--- src/rtl/dfr_pkg.sv ---
// Shared types and default framing constants for the reservoir DAC path.
package dfr_pkg;

   typedef enum logic [2:0] {
      IDLE  = 3'd0,
      SETUP = 3'd1,
      SHIFT = 3'd2,
      HOLD  = 3'd3,
      LOAD  = 3'd4
   } dac_state_t;

   localparam int unsigned DAC_FRAME_BITS = 16;
   localparam int unsigned DAC_DATA_BITS  = 12;
   localparam logic [3:0]  DAC_CMD        = 4'h3;

endpackage

--- src/rtl/dac_spi_driver_if.sv ---
// Request/handshake and DAC pin bundle between the masking logic and the DAC driver.
interface dac_spi_driver_if
   import dfr_pkg::*;
#(
   parameter int unsigned DATA_BITS = DAC_DATA_BITS
);
   logic [DATA_BITS-1:0] din;
   logic                 start;
   logic                 ready;
   logic                 done;
   logic                 DAC_CS_N;
   logic                 DAC_SCLK;
   logic                 DAC_DIN;
   logic                 DAC_LDAC_N;

   modport master (
      output din, start,
      input  ready, done, DAC_CS_N, DAC_SCLK, DAC_DIN, DAC_LDAC_N
   );

   modport slave (
      input  din, start,
      output ready, done, DAC_CS_N, DAC_SCLK, DAC_DIN, DAC_LDAC_N
   );
endinterface

--- src/rtl/dac_sclk_divider.sv ---
// Half-period timebase: one-cycle half_tick every CLK_DIV cycles while en is high,
// counting from zero again each time en rises.
module dac_sclk_divider #(
   parameter int unsigned CLK_DIV = 4
) (
   input  logic clk,
   input  logic rst,
   input  logic en,
   output logic half_tick
);
   localparam int unsigned CNT_W = $clog2(CLK_DIV) + 1;

   logic [CNT_W-1:0] cnt_q;
   logic [CNT_W-1:0] cnt_d;

   assign half_tick = en && (cnt_q == CNT_W'(CLK_DIV - 1));

   always_comb begin
      cnt_d = cnt_q;
      if (!en || half_tick) begin
         cnt_d = {CNT_W{1'b0}};
      end else begin
         cnt_d = cnt_q + CNT_W'(1);
      end
   end

   always_ff @(posedge clk) begin
      if (rst) begin
         cnt_q <= {CNT_W{1'b0}};
      end else begin
         cnt_q <= cnt_d;
      end
   end
endmodule

--- src/rtl/dac_spi_driver.sv ---
// Frames {CMD, din}, shifts it MSB-first to the DAC (CPOL=0, DAC samples on SCLK fall),
// then strobes LDAC_N and pulses done. All pin and handshake outputs are registered.
module dac_spi_driver
   import dfr_pkg::*;
#(
   parameter int unsigned CLK_DIV     = 4,
   parameter int unsigned FRAME_BITS  = DAC_FRAME_BITS,
   parameter int unsigned DATA_BITS   = DAC_DATA_BITS,
   parameter logic [31:0] CMD         = 32'(DAC_CMD),
   parameter int unsigned LDAC_CYCLES = 2
) (
   input logic             clk,
   input logic             rst,
   dac_spi_driver_if.slave bus
);
   localparam int unsigned BIT_W = $clog2(FRAME_BITS) + 1;
   localparam int unsigned LD_W  = $clog2(LDAC_CYCLES) + 1;
   // Header bits above DATA_BITS fall off the top, so a full-width din frame carries no CMD.
   localparam logic [FRAME_BITS-1:0] HDR = FRAME_BITS'(CMD) << DATA_BITS;

   dac_state_t            state_q,   state_d;
   logic [FRAME_BITS-1:0] shreg_q,   shreg_d;
   logic [BIT_W-1:0]      bit_cnt_q, bit_cnt_d;
   logic [LD_W-1:0]       ld_cnt_q,  ld_cnt_d;
   logic                  sclk_hi_q, sclk_hi_d;
   logic                  cs_n_q,    cs_n_d;
   logic                  sclk_q,    sclk_d;
   logic                  din_q,     din_d;
   logic                  ldac_n_q,  ldac_n_d;
   logic                  ready_q,   ready_d;
   logic                  done_q,    done_d;
   logic                  half_tick_s;
   logic                  div_en_s;
   logic                  busy_d_s;
   logic [FRAME_BITS-1:0] frame_s;

   assign frame_s  = HDR | FRAME_BITS'(bus.din);
   assign div_en_s = (state_q == SETUP) || (state_q == SHIFT) || (state_q == HOLD);

   dac_sclk_divider #(.CLK_DIV(CLK_DIV)) u_div (
      .clk       (clk),
      .rst       (rst),
      .en        (div_en_s),
      .half_tick (half_tick_s)
   );

   always_comb begin
      state_d   = state_q;
      shreg_d   = shreg_q;
      bit_cnt_d = bit_cnt_q;
      ld_cnt_d  = ld_cnt_q;
      sclk_hi_d = sclk_hi_q;
      done_d    = 1'b0;
      case (state_q)
         IDLE: begin
            if (bus.start) begin
               state_d   = SETUP;
               shreg_d   = frame_s;
               bit_cnt_d = BIT_W'(FRAME_BITS - 1);
               sclk_hi_d = 1'b0;
            end else begin
               state_d = IDLE;
            end
         end
         SETUP: begin
            if (half_tick_s) begin
               state_d   = SHIFT;
               sclk_hi_d = 1'b1;
            end else begin
               state_d = SETUP;
            end
         end
         SHIFT: begin
            if (!half_tick_s) begin
               state_d = SHIFT;
            end else if (sclk_hi_q) begin
               sclk_hi_d = 1'b0;
            end else if (bit_cnt_q == {BIT_W{1'b0}}) begin
               state_d = HOLD;
            end else begin
               // Next bit goes out together with the SCLK rise.
               shreg_d   = shreg_q << 1;
               bit_cnt_d = bit_cnt_q - BIT_W'(1);
               sclk_hi_d = 1'b1;
            end
         end
         HOLD: begin
            if (half_tick_s) begin
               state_d  = LOAD;
               ld_cnt_d = {LD_W{1'b0}};
            end else begin
               state_d = HOLD;
            end
         end
         LOAD: begin
            if (ld_cnt_q == LD_W'(LDAC_CYCLES - 1)) begin
               state_d = IDLE;
               done_d  = 1'b1;
            end else begin
               ld_cnt_d = ld_cnt_q + LD_W'(1);
            end
         end
         default: begin
            state_d = IDLE;
         end
      endcase
   end

   assign busy_d_s = (state_d == SETUP) || (state_d == SHIFT) || (state_d == HOLD);
   assign cs_n_d   = !busy_d_s;
   assign sclk_d   = (state_d == SHIFT) && sclk_hi_d;
   assign din_d    = busy_d_s ? shreg_d[FRAME_BITS-1] : 1'b0;
   assign ldac_n_d = (state_d != LOAD);
   assign ready_d  = (state_d == IDLE);

   always_ff @(posedge clk) begin
      if (rst) begin
         state_q   <= IDLE;
         shreg_q   <= {FRAME_BITS{1'b0}};
         bit_cnt_q <= {BIT_W{1'b0}};
         ld_cnt_q  <= {LD_W{1'b0}};
         sclk_hi_q <= 1'b0;
         cs_n_q    <= 1'b1;
         sclk_q    <= 1'b0;
         din_q     <= 1'b0;
         ldac_n_q  <= 1'b1;
         ready_q   <= 1'b1;
         done_q    <= 1'b0;
      end else begin
         state_q   <= state_d;
         shreg_q   <= shreg_d;
         bit_cnt_q <= bit_cnt_d;
         ld_cnt_q  <= ld_cnt_d;
         sclk_hi_q <= sclk_hi_d;
         cs_n_q    <= cs_n_d;
         sclk_q    <= sclk_d;
         din_q     <= din_d;
         ldac_n_q  <= ldac_n_d;
         ready_q   <= ready_d;
         done_q    <= done_d;
      end
   end

   assign bus.DAC_CS_N   = cs_n_q;
   assign bus.DAC_SCLK   = sclk_q;
   assign bus.DAC_DIN    = din_q;
   assign bus.DAC_LDAC_N = ldac_n_q;
   assign bus.ready      = ready_q;
   assign bus.done       = done_q;
endmodule

--- src/flat_wrapper.sv ---
// flat-port wrapper written by rule: the top's interface ports become plain ports
module dac_spi_driver_flat import dfr_pkg::*;
#(
   parameter int unsigned CLK_DIV     = 4,
   parameter int unsigned FRAME_BITS  = DAC_FRAME_BITS,
   parameter int unsigned DATA_BITS   = DAC_DATA_BITS,
   parameter logic [31:0] CMD         = 32'(DAC_CMD),
   parameter int unsigned LDAC_CYCLES = 2
)
  (clk, rst, bus_din, bus_start, bus_ready, bus_done, bus_DAC_CS_N, bus_DAC_SCLK, bus_DAC_DIN, bus_DAC_LDAC_N);
  dac_spi_driver_if #(.DATA_BITS(DATA_BITS)) bus_i ();
  input logic clk;
  input logic rst;
  input wire logic [$bits(bus_i.din)-1:0] bus_din;
  input wire logic [$bits(bus_i.start)-1:0] bus_start;
  output wire logic [$bits(bus_i.ready)-1:0] bus_ready;
  output wire logic [$bits(bus_i.done)-1:0] bus_done;
  output wire logic [$bits(bus_i.DAC_CS_N)-1:0] bus_DAC_CS_N;
  output wire logic [$bits(bus_i.DAC_SCLK)-1:0] bus_DAC_SCLK;
  output wire logic [$bits(bus_i.DAC_DIN)-1:0] bus_DAC_DIN;
  output wire logic [$bits(bus_i.DAC_LDAC_N)-1:0] bus_DAC_LDAC_N;
  assign bus_i.din = bus_din;
  assign bus_i.start = bus_start;
  assign bus_ready = bus_i.ready;
  assign bus_done = bus_i.done;
  assign bus_DAC_CS_N = bus_i.DAC_CS_N;
  assign bus_DAC_SCLK = bus_i.DAC_SCLK;
  assign bus_DAC_DIN = bus_i.DAC_DIN;
  assign bus_DAC_LDAC_N = bus_i.DAC_LDAC_N;
  dac_spi_driver #(.CLK_DIV(CLK_DIV), .FRAME_BITS(FRAME_BITS), .DATA_BITS(DATA_BITS), .CMD(CMD), .LDAC_CYCLES(LDAC_CYCLES)) u_core (.clk(clk), .rst(rst), .bus(bus_i));
endmodule
--- config.mk ---
export PLATFORM = asap7
export DESIGN_NAME = dac_spi_driver_flat
export DESIGN_NICKNAME = d
export VERILOG_FILES = /design/src/rtl/dfr_pkg.sv /design/src/rtl/dac_spi_driver_if.sv /design/src/rtl/dac_sclk_divider.sv /design/src/rtl/dac_spi_driver.sv /design/src/flat_wrapper.sv
export SDC_FILE = /design/constraint.sdc
export NUM_CORES = 1
export LEC_CHECK = 0
export ABC_AREA = 1
export ABC_CLOCK_PERIOD_IN_PS = 260
export BUFFER_PORTS_ARGS = -buffer_cell BUFx2_ASAP7_75t_R
export CAP_MARGIN = 20
export CORE_MARGIN = 1.2
export CORE_UTILIZATION = 60
export CORNER = BC
export CTS_BUF_LIST = BUFx4_ASAP7_75t_R
export CTS_CLUSTER_DIAMETER = 20
export CTS_CLUSTER_SIZE = 20
export DETAILED_ROUTE_END_ITERATION = 16
export HOLD_SLACK_MARGIN = 6.0
export PLACE_DENSITY = 0.8
export SYNTH_ARGS = -nofsm -noshare
export SYNTH_HDL_FRONTEND = slang
export SYNTH_SLANG_ARGS = --single-unit
--- constraint.sdc ---
# times in ps, capacitances in fF
create_clock -name clk -period 260 [get_ports clk]
set_input_delay 26 -clock clk [delete_from_list [all_inputs] [get_ports clk]]
set_output_delay 26 -clock clk [all_outputs]
set_load 10 [all_outputs]
--- asap7_excerpts/config.mk ---
# From asap7/config.mk (excerpt)
# The design's config.mk overrides what is set with ?=.
export DONT_USE_CELLS          = *x1p*_ASAP7* *xp*_ASAP7*
export DONT_USE_CELLS          += SDF* ICG*
export IO_PLACER_H             ?= M4
export IO_PLACER_V             ?= M5
export PLACE_DENSITY ?= 0.60
export MIN_ROUTING_LAYER       ?= M2
export MIN_CLK_ROUTING_LAYER   ?= M4
export MAX_ROUTING_LAYER       ?= M7
--- asap7_excerpts/tech.lef ---
# From asap7/lef/asap7_tech_1x_201209.lef (excerpt)
LAYER M1
  TYPE ROUTING ;
  DIRECTION VERTICAL ;
  PITCH 0.036 ;
  WIDTH 0.018 ;
END M1
LAYER M2
  TYPE ROUTING ;
  DIRECTION HORIZONTAL ;
  WIDTH 0.018 ;
  PITCH 0.045 0.036 ;
END M2
LAYER M3
  TYPE ROUTING ;
  DIRECTION VERTICAL ;
  PITCH 0.036 ;
  WIDTH 0.018 ;
END M3
LAYER M4
  TYPE ROUTING ;
  DIRECTION HORIZONTAL ;
  PITCH 0.048 ;
  WIDTH 0.024 ;
END M4
LAYER M5
  TYPE ROUTING ;
  DIRECTION VERTICAL ;
  PITCH 0.048 ;
  WIDTH 0.024 ;
END M5
LAYER M6
  TYPE ROUTING ;
  DIRECTION HORIZONTAL ;
  PITCH 0.064 ;
  WIDTH 0.032 ;
END M6
LAYER M7
  TYPE ROUTING ;
  DIRECTION VERTICAL ;
  PITCH 0.064 ;
  WIDTH 0.032 ;
  TYPE ROUTING ;
  DIRECTION VERTICAL ;
END M7
# From asap7/lef/asap7sc7p5t_28_R_1x_220121a.lef (excerpt)
SITE asap7sc7p5t
  CLASS CORE ;
  SIZE 0.054 BY 0.270 ;
END asap7sc7p5t
--- asap7_excerpts/setRC.tcl ---
# From asap7/setRC.tcl (excerpt)
# Resistance in kohm and capacitance in fF, per um of wire. Final timing uses extracted values instead.
set_layer_rc -layer M2 -resistance 4.62311E-02 -capacitance 1.84542E-01
set_layer_rc -layer M3 -resistance 3.63251E-02 -capacitance 1.53955E-01
set_layer_rc -layer M4 -resistance 2.03083E-02 -capacitance 1.89434E-01
set_layer_rc -layer M5 -resistance 1.93005E-02 -capacitance 1.71593E-01
set_layer_rc -layer M6 -resistance 1.18619E-02 -capacitance 1.76146E-01
set_layer_rc -layer M7 -resistance 1.25311E-02 -capacitance 1.47030E-01
set_wire_rc -signal -resistance 3.23151E-02 -capacitance 1.73323E-01
set_wire_rc -clock -resistance 5.13971E-02 -capacitance 1.44549E-01
--- asap7_excerpts/cells.lib ---
/* Parts of the Liberty data used for synthesis and timing (excerpt, values as in the source). It
   holds, for a selection of cell families, the type with the most instances after synthesis. Some
   cells of the worst setup path after layout are included. Some of that path's arcs have their
   delay table, with only the index points near the path's slews and loads. Units and nominal
   conditions, the same in each file, are given once. Other cells, attributes and tables are
   omitted. */
/* asap7/lib/NLDM/asap7sc7p5t_INVBUF_RVT_FF_nldm_220122.lib.gz */
library (asap7sc7p5t_INVBUF_RVT_FF_nldm_211120) {
  delay_model : table_lookup;
  capacitive_load_unit (1,ff);
  leakage_power_unit : "1pW";
  time_unit : "1ps";
  voltage_unit : "1V";
  nom_temperature : 0;
  nom_voltage : 0.77;
  operating_conditions (PVT_0P77V_0C) {
    process : 1;
    temperature : 0;
    voltage : 0.77;
  }
  lu_table_template (delay_template_7x7_x1) {
    variable_1 : input_net_transition;
    variable_2 : total_output_net_capacitance;
  }
  cell (BUFx3_ASAP7_75t_R) {
    area : 0.08748;
    pin (Y) {
      direction : output;
      function : "A";
      timing () {
        related_pin : "A";
        timing_sense : positive_unate;
        timing_type : combinational;
        cell_rise (delay_template_7x7_x1) {
          index_1 ("20, 40");
          index_2 ("11.52, 23.04");
          values ( \
            "25.6585, 35.9459", \
            "29.4169, 39.6587" \
          );
        }
      }
    }
    pin (A) {
      direction : input;
      capacitance : 0.693513;
    }
  }
  cell (INVx1_ASAP7_75t_R) {
    area : 0.04374;
    leakage_power () {
      value : 32.6162;
    }
    pin (Y) {
      direction : output;
      function : "!A";
    }
    pin (A) {
      direction : input;
      capacitance : 0.683716;
    }
  }
}
/* asap7/lib/NLDM/asap7sc7p5t_SIMPLE_RVT_FF_nldm_211120.lib.gz */
library (asap7sc7p5t_SIMPLE_RVT_FF_nldm_250407) {
  lu_table_template (delay_template_7x7) {
    variable_1 : input_net_transition;
    variable_2 : total_output_net_capacitance;
  }
  cell (AND2x2_ASAP7_75t_R) {
    area : 0.08748;
    pin (Y) {
      direction : output;
      function : "(A * B)";
      timing () {
        related_pin : "A";
        timing_sense : positive_unate;
        timing_type : combinational;
        cell_fall (delay_template_7x7) {
          index_1 ("20, 40");
          index_2 ("2.88, 5.76, 11.52");
          values ( \
            "22.0731, 25.917, 32.9184", \
            "27.4386, 31.3662, 38.4146" \
          );
        }
      }
    }
    pin (A) {
      direction : input;
      capacitance : 0.565527;
    }
    pin (B) {
      direction : input;
      capacitance : 0.577011;
    }
  }
  cell (NAND2x1_ASAP7_75t_R) {
    area : 0.08748;
    cell_leakage_power : 73.0228;
    leakage_power () {
      value : 73.0228;
    }
    pin (Y) {
      direction : output;
      function : "(!A) + (!B)";
    }
    pin (A) {
      direction : input;
      capacitance : 1.07898;
    }
    pin (B) {
      direction : input;
      capacitance : 1.08055;
    }
  }
  cell (NAND2x2_ASAP7_75t_R) {
    area : 0.1458;
    pin (Y) {
      direction : output;
      function : "(!A) + (!B)";
      timing () {
        related_pin : "B";
        timing_sense : negative_unate;
        timing_type : combinational;
        cell_rise (delay_template_7x7) {
          index_1 ("5, 10, 20, 40");
          index_2 ("1.44, 2.88");
          values ( \
            "6.34255, 8.44249", \
            "7.92297, 10.0419", \
            "10.1703, 12.9648", \
            "13.4707, 17.103" \
          );
        }
      }
    }
    pin (A) {
      direction : input;
      capacitance : 2.09909;
    }
    pin (B) {
      direction : input;
      capacitance : 2.22176;
    }
  }
  cell (NOR2x1_ASAP7_75t_R) {
    area : 0.08748;
    pin (Y) {
      direction : output;
      function : "(!A * !B)";
      timing () {
        related_pin : "A";
        timing_sense : negative_unate;
        timing_type : combinational;
        cell_fall (delay_template_7x7) {
          index_1 ("10, 20");
          index_2 ("2.88, 5.76, 11.52");
          values ( \
            "13.7406, 20.5226, 33.9263", \
            "16.8839, 23.7075, 37.1277" \
          );
        }
      }
    }
    pin (A) {
      direction : input;
      capacitance : 1.08944;
    }
    pin (B) {
      direction : input;
      capacitance : 1.10419;
    }
  }
}
/* asap7/lib/NLDM/asap7sc7p5t_SEQ_RVT_FF_nldm_220123.lib */
library (asap7sc7p5t_SEQ_RVT_FF_nldm_220123) {
  lu_table_template (delay_template_7x7) {
    variable_1 : input_net_transition;
    variable_2 : total_output_net_capacitance;
  }
  cell (DFFHQNx1_ASAP7_75t_R) {
    area : 0.2916;
    leakage_power () {
      value : 150.698;
    }
    pin (QN) {
      direction : output;
      function : "IQN";
      timing () {
        related_pin : "CLK";
        timing_sense : non_unate;
        timing_type : rising_edge;
        cell_fall (delay_template_7x7) {
          index_1 ("5, 10, 20");
          index_2 ("2.88, 5.76");
          values ( \
            "41.5655, 50.4255", \
            "43.095, 51.954", \
            "45.8049, 54.6668" \
          );
        }
      }
    }
    pin (CLK) {
      direction : input;
      capacitance : 0.52201;
    }
    pin (D) {
      direction : input;
      capacitance : 0.62135;
    }
    ff (IQN,IQNN) {
      clocked_on : "CLK";
      next_state : "!D";
    }
  }
}
# [Use of the excerpt's cells after synthesis]
[synth_cell_usage] cell="INVx1" count=40 area_um2=1.750
[synth_cell_usage] cell="NAND2x1" count=38 area_um2=3.324
[synth_cell_usage] cell="DFFHQNx1" count=36 area_um2=10.498
[synth_cell_usage] cell="NOR2x1" count=24 area_um2=2.100
[synth_cell_usage] cell="AND2x2" count=14 area_um2=1.225
[synth_cell_usage] cell="NAND2x2" count=6 area_um2=0.875
[synth_cell_usage] cell="types not in the excerpt (17)" count=72 area_um2=8.894
[synth_cell_usage] cell="total" count=230 area_um2=28.664

# [Cell delays on the worst setup path of the routed design]
# With extracted wires. A load is pins plus wire; the timer also models wire resistance, so a delay can differ from the table's value at that load.
[layout_path_start] path_kind="register -> register" launch_clock_arrival_ps=39.8
[layout_arcs] cell="DFFHQNx1" pins="CLK->QN" edge_in_out="rise->fall" input_wire_delay_ps=0.0 in_slew_ps=15.9 output_load_fF=5.48 cell_delay_ps=52.5
[layout_arcs] cell="AND2x2" pins="A->Y" edge_in_out="fall->fall" input_wire_delay_ps=0.3 in_slew_ps=38.1 output_load_fF=3.36 cell_delay_ps=27.5
[layout_arcs] cell="NAND2x2" pins="B->Y" edge_in_out="fall->rise" input_wire_delay_ps=0.2 in_slew_ps=12.9 output_load_fF=2.60 cell_delay_ps=10.4
[layout_arcs] cell="NOR2x1" pins="A->Y" edge_in_out="rise->fall" input_wire_delay_ps=0.2 in_slew_ps=14.1 output_load_fF=3.52 cell_delay_ps=16.4
[layout_arcs] cell="AOI21x1" pins="A2->Y" edge_in_out="fall->rise" input_wire_delay_ps=0.2 in_slew_ps=23.2 output_load_fF=5.52 cell_delay_ps=24.0
[layout_arcs] cell="BUFx3" pins="A->Y" edge_in_out="rise->rise" input_wire_delay_ps=0.4 in_slew_ps=38.8 output_load_fF=18.62 cell_delay_ps=33.4
[layout_arcs] cell="NAND2x1" pins="B->Y" edge_in_out="rise->fall" input_wire_delay_ps=4.2 in_slew_ps=45.4 output_load_fF=1.37 cell_delay_ps=12.2
[layout_arcs] cell="AOI21x1" pins="A1->Y" edge_in_out="fall->rise" input_wire_delay_ps=0.1 in_slew_ps=16.5 output_load_fF=0.78 cell_delay_ps=9.2
[layout_capture] arrival_ps=231.1 required_ps=287.9 setup_slack_ps=56.8

==> summary.txt <==
Clock Path Buffers: 2
Peak VDD IR: 0.00252 V
synthesis-to-layout area growth: 9.72%
R2R Path Start: u_core.state_q[2]
Psw: 138 µW
Synth area leader: DFFHQNx1
Fin. Hold Viols: 0
outcome: finished, final reports clean
P_int: 317 µW
Die H: 9.31 µm
Detailed Routing Iterations Pass 1: 2
clk_skew: 2.50 ps
final worst slack: 56.8 ps
vias in the first global route: 1645
Worst Setup Start Kind: flop
Post-DRT Antenna Nets: 0
Synth cell types: 23
startpoint of the worst hold path: bus_din[3]
top cells by area, synth: DFFHQNx1 37%, AOI21x1 15%, NAND2x1 12%
data required time of the worst path: 288 ps
Vias per Instance: 5.49
minimum clock period: 203 ps
setup bufs post-CTS: 0
hpwl dp: 298 µm
share of the synthesized area in the top cell type: 0.366
clock sink total: 36
post-synthesis register bit count: 36
core footprint: 46.3 µm²
H-tree levels: 2
vias: 1664
Remaining Overflow, GRT: 0
CTS Buf Count: 5
cts hold-fix bufs: 1
I/O pins: 21
port bufs: 20
Slew @ Worst Pin: 83.9 ps
f_max: 4.92 GHz
Iter 0 DRT Violations: 15
starting density of the core: 0.619
setup tns final: 0 ps
CP Max Fanout: 16
CTS root buffer: BUFx4
Net Sw Frac: 0.304
crit path DAT: 231 ps
CTS tree: done
gpl congestion: 0.500
largest net degree at the start of global routing: 19
Routed WL: 382 µm
reported max-cap violation count: 0
Cell Area, Synth: 28.7 µm²
crit path launch: u_core.state_q[2]
RSZ-0062 raised after global routing: no
Mapped Nets: 245
Final Util: 0.679
ANT cells: 0
clock latency on the worst-skew pair: 41 ps
die width: 9.31 µm
sequential power share: 0.511
Row Count: 25
Power Density: 14500 nW/µm²
Clock power frac: 0.271
first-pass GRT wire length: 684 µm
post-synthesis cell count: 230
All-Layer GR Usage: 0.0599
Post-CTS Resized: 0
Yosys Warn Count: 1
average wire per standard cell: 1.26 µm
Die Area: 86.7 µm²
critical path class: reg -> reg
clock-pin slew on the worst setup and hold paths: 16 ps
fin crit share: 0.782
Comb power frac: 0.218
LEAKAGE: 0.0185 µW
worst min-delay path class: in -> reg
nets@finish: 268
Post-Syn Area per Cell: 0.125 µm²
drt drc: 0
worst rel slew slack: 0.738
Placement Setup Slack: 54.3 ps
sequential fraction of the synthesis area: 0.366
layout cell share with drive strength beyond 1: 0.245
Pins Over Slew Limit: 0
CP Capture Type: flop
Final Setup Violations: 0
-- worst paths after layout --
check | endpoint | slack [ps] | cells past startpoint
worst min register to register | u_core.ld_cnt_q[1] | 39 | 1
worst max register to register | u_core.bit_cnt_q[2] | 57 | 7
worst max-delay path | u_core.bit_cnt_q[2] | 57 | 7
worst min-delay path | u_core.shreg_q[3] | 8 | 4
-- stage by stage --
stage / cells / total power [µW] / area (µm²) / hold slack, ps
2_1_floorplan: 230 / 330 / 28.7 / 31.1
3_3_place_gp: 295 / 338 / 30.7 / 38.4
3_5_place_dp: 295 / 339 / 30.7 / 38.8
4_1_cts: 303 / 456 / 31.4 / 8.31
5_1_grt: 303 / 466 / 31.4 / 7.80
6_report: 303 / 455 / 31.4 / 8.09
-- power groups by stage --
stage                     clock network [µW]  logic (µW)  registers, µW
after floorplan                            0        90.6            239
after global placement                     0        98.7            239
after detailed placement                   0        99.2            240
after CTS                                124        99.7            233
after global routing                     129         105            233
final                                    123        99.1            232
-- cells in the final DEF, fill, tap and decap left out, drive strengths merged --
| cell | n |
|---|---|
| OAI21 | 6 |
| NOR2 | 30 |
| XOR2 | 1 |
| INV | 43 |
| DFFHQN | 36 |
| BUF | 30 |
| AND3 | 1 |
| AND5 | 1 |
| NAND2 | 44 |
| AOI211 | 4 |
| AO21 | 2 |
| AND2 | 14 |
| NAND3 | 1 |
| AOI21 | 36 |
| OA21 | 1 |
| AND4 | 3 |
-- Yosys cell counts (all sizes together) --
library cell,number
BUF,8
OAI21,6
NOR2,30
AOI21,36
AOI211,4
AND5,1
AND4,3
AND3,1
DFFHQN,36
AND2,14
OA21,1
NAND3,1
INV,42
NAND2,44
AO21,2
XOR2,1
-- critical path, stage by stage, from the launching register on --
cell and delay [ps]:
DFFHQNx1 53, AND2x2 27, NAND2x2 10, NOR2x1 16
AOI21x1 24, BUFx3 33, NAND2x1 12, AOI21x1 9
-- layer usage --
layer  wire length [µm]  part of all wire  track usage  up-vias
M2                  163              0.43        0.129      849
M4                   21             0.055       0.0247       18
M5                   12             0.031       0.0189        0
M6                    0                 0            0        0
M3                  186              0.49        0.118       49
M7                    0                 0            0        -
M1                    -                 -            -      748
-- logic make-up (layout without fill, tap and decap cells) --
family / Yosys count / after routing / synth area share
XOR/XNOR: 1 / 1 / 0.00560
AND/OR/NAND/NOR: 94 / 94 / 0.317
buffers and inverters: 50 / 73 / 0.106
AO/OA/AOI/OAI: 49 / 49 / 0.205
flip-flops: 36 / 36 / 0.366
-- area by class of cell --
class,count,area (µm²)
flip-flops and latches,36,10.5
multi-input cells,144,15.1
clock inverters,1,0.0583
clock buffers,6,0.612
fillers,270,14.8
repair buffers,24,1.79
inverters,42,1.91
well taps,50,1.46
-- state kept, by name, summed over array words and instances, names as in the netlist --
name / cells
u_core.bit_cnt_q: 5
u_core.bus.DAC_CS_N: 1
u_core.bus.DAC_DIN: 1
u_core.bus.DAC_LDAC_N: 1
u_core.bus.DAC_SCLK: 1
u_core.bus.done: 1
u_core.bus.ready: 1
u_core.ld_cnt_q: 2
u_core.sclk_hi_q: 1
u_core.shreg_q: 16
u_core.state_q: 3
u_core.u_div.cnt_q: 3
(Power assumes the default switching activity.)
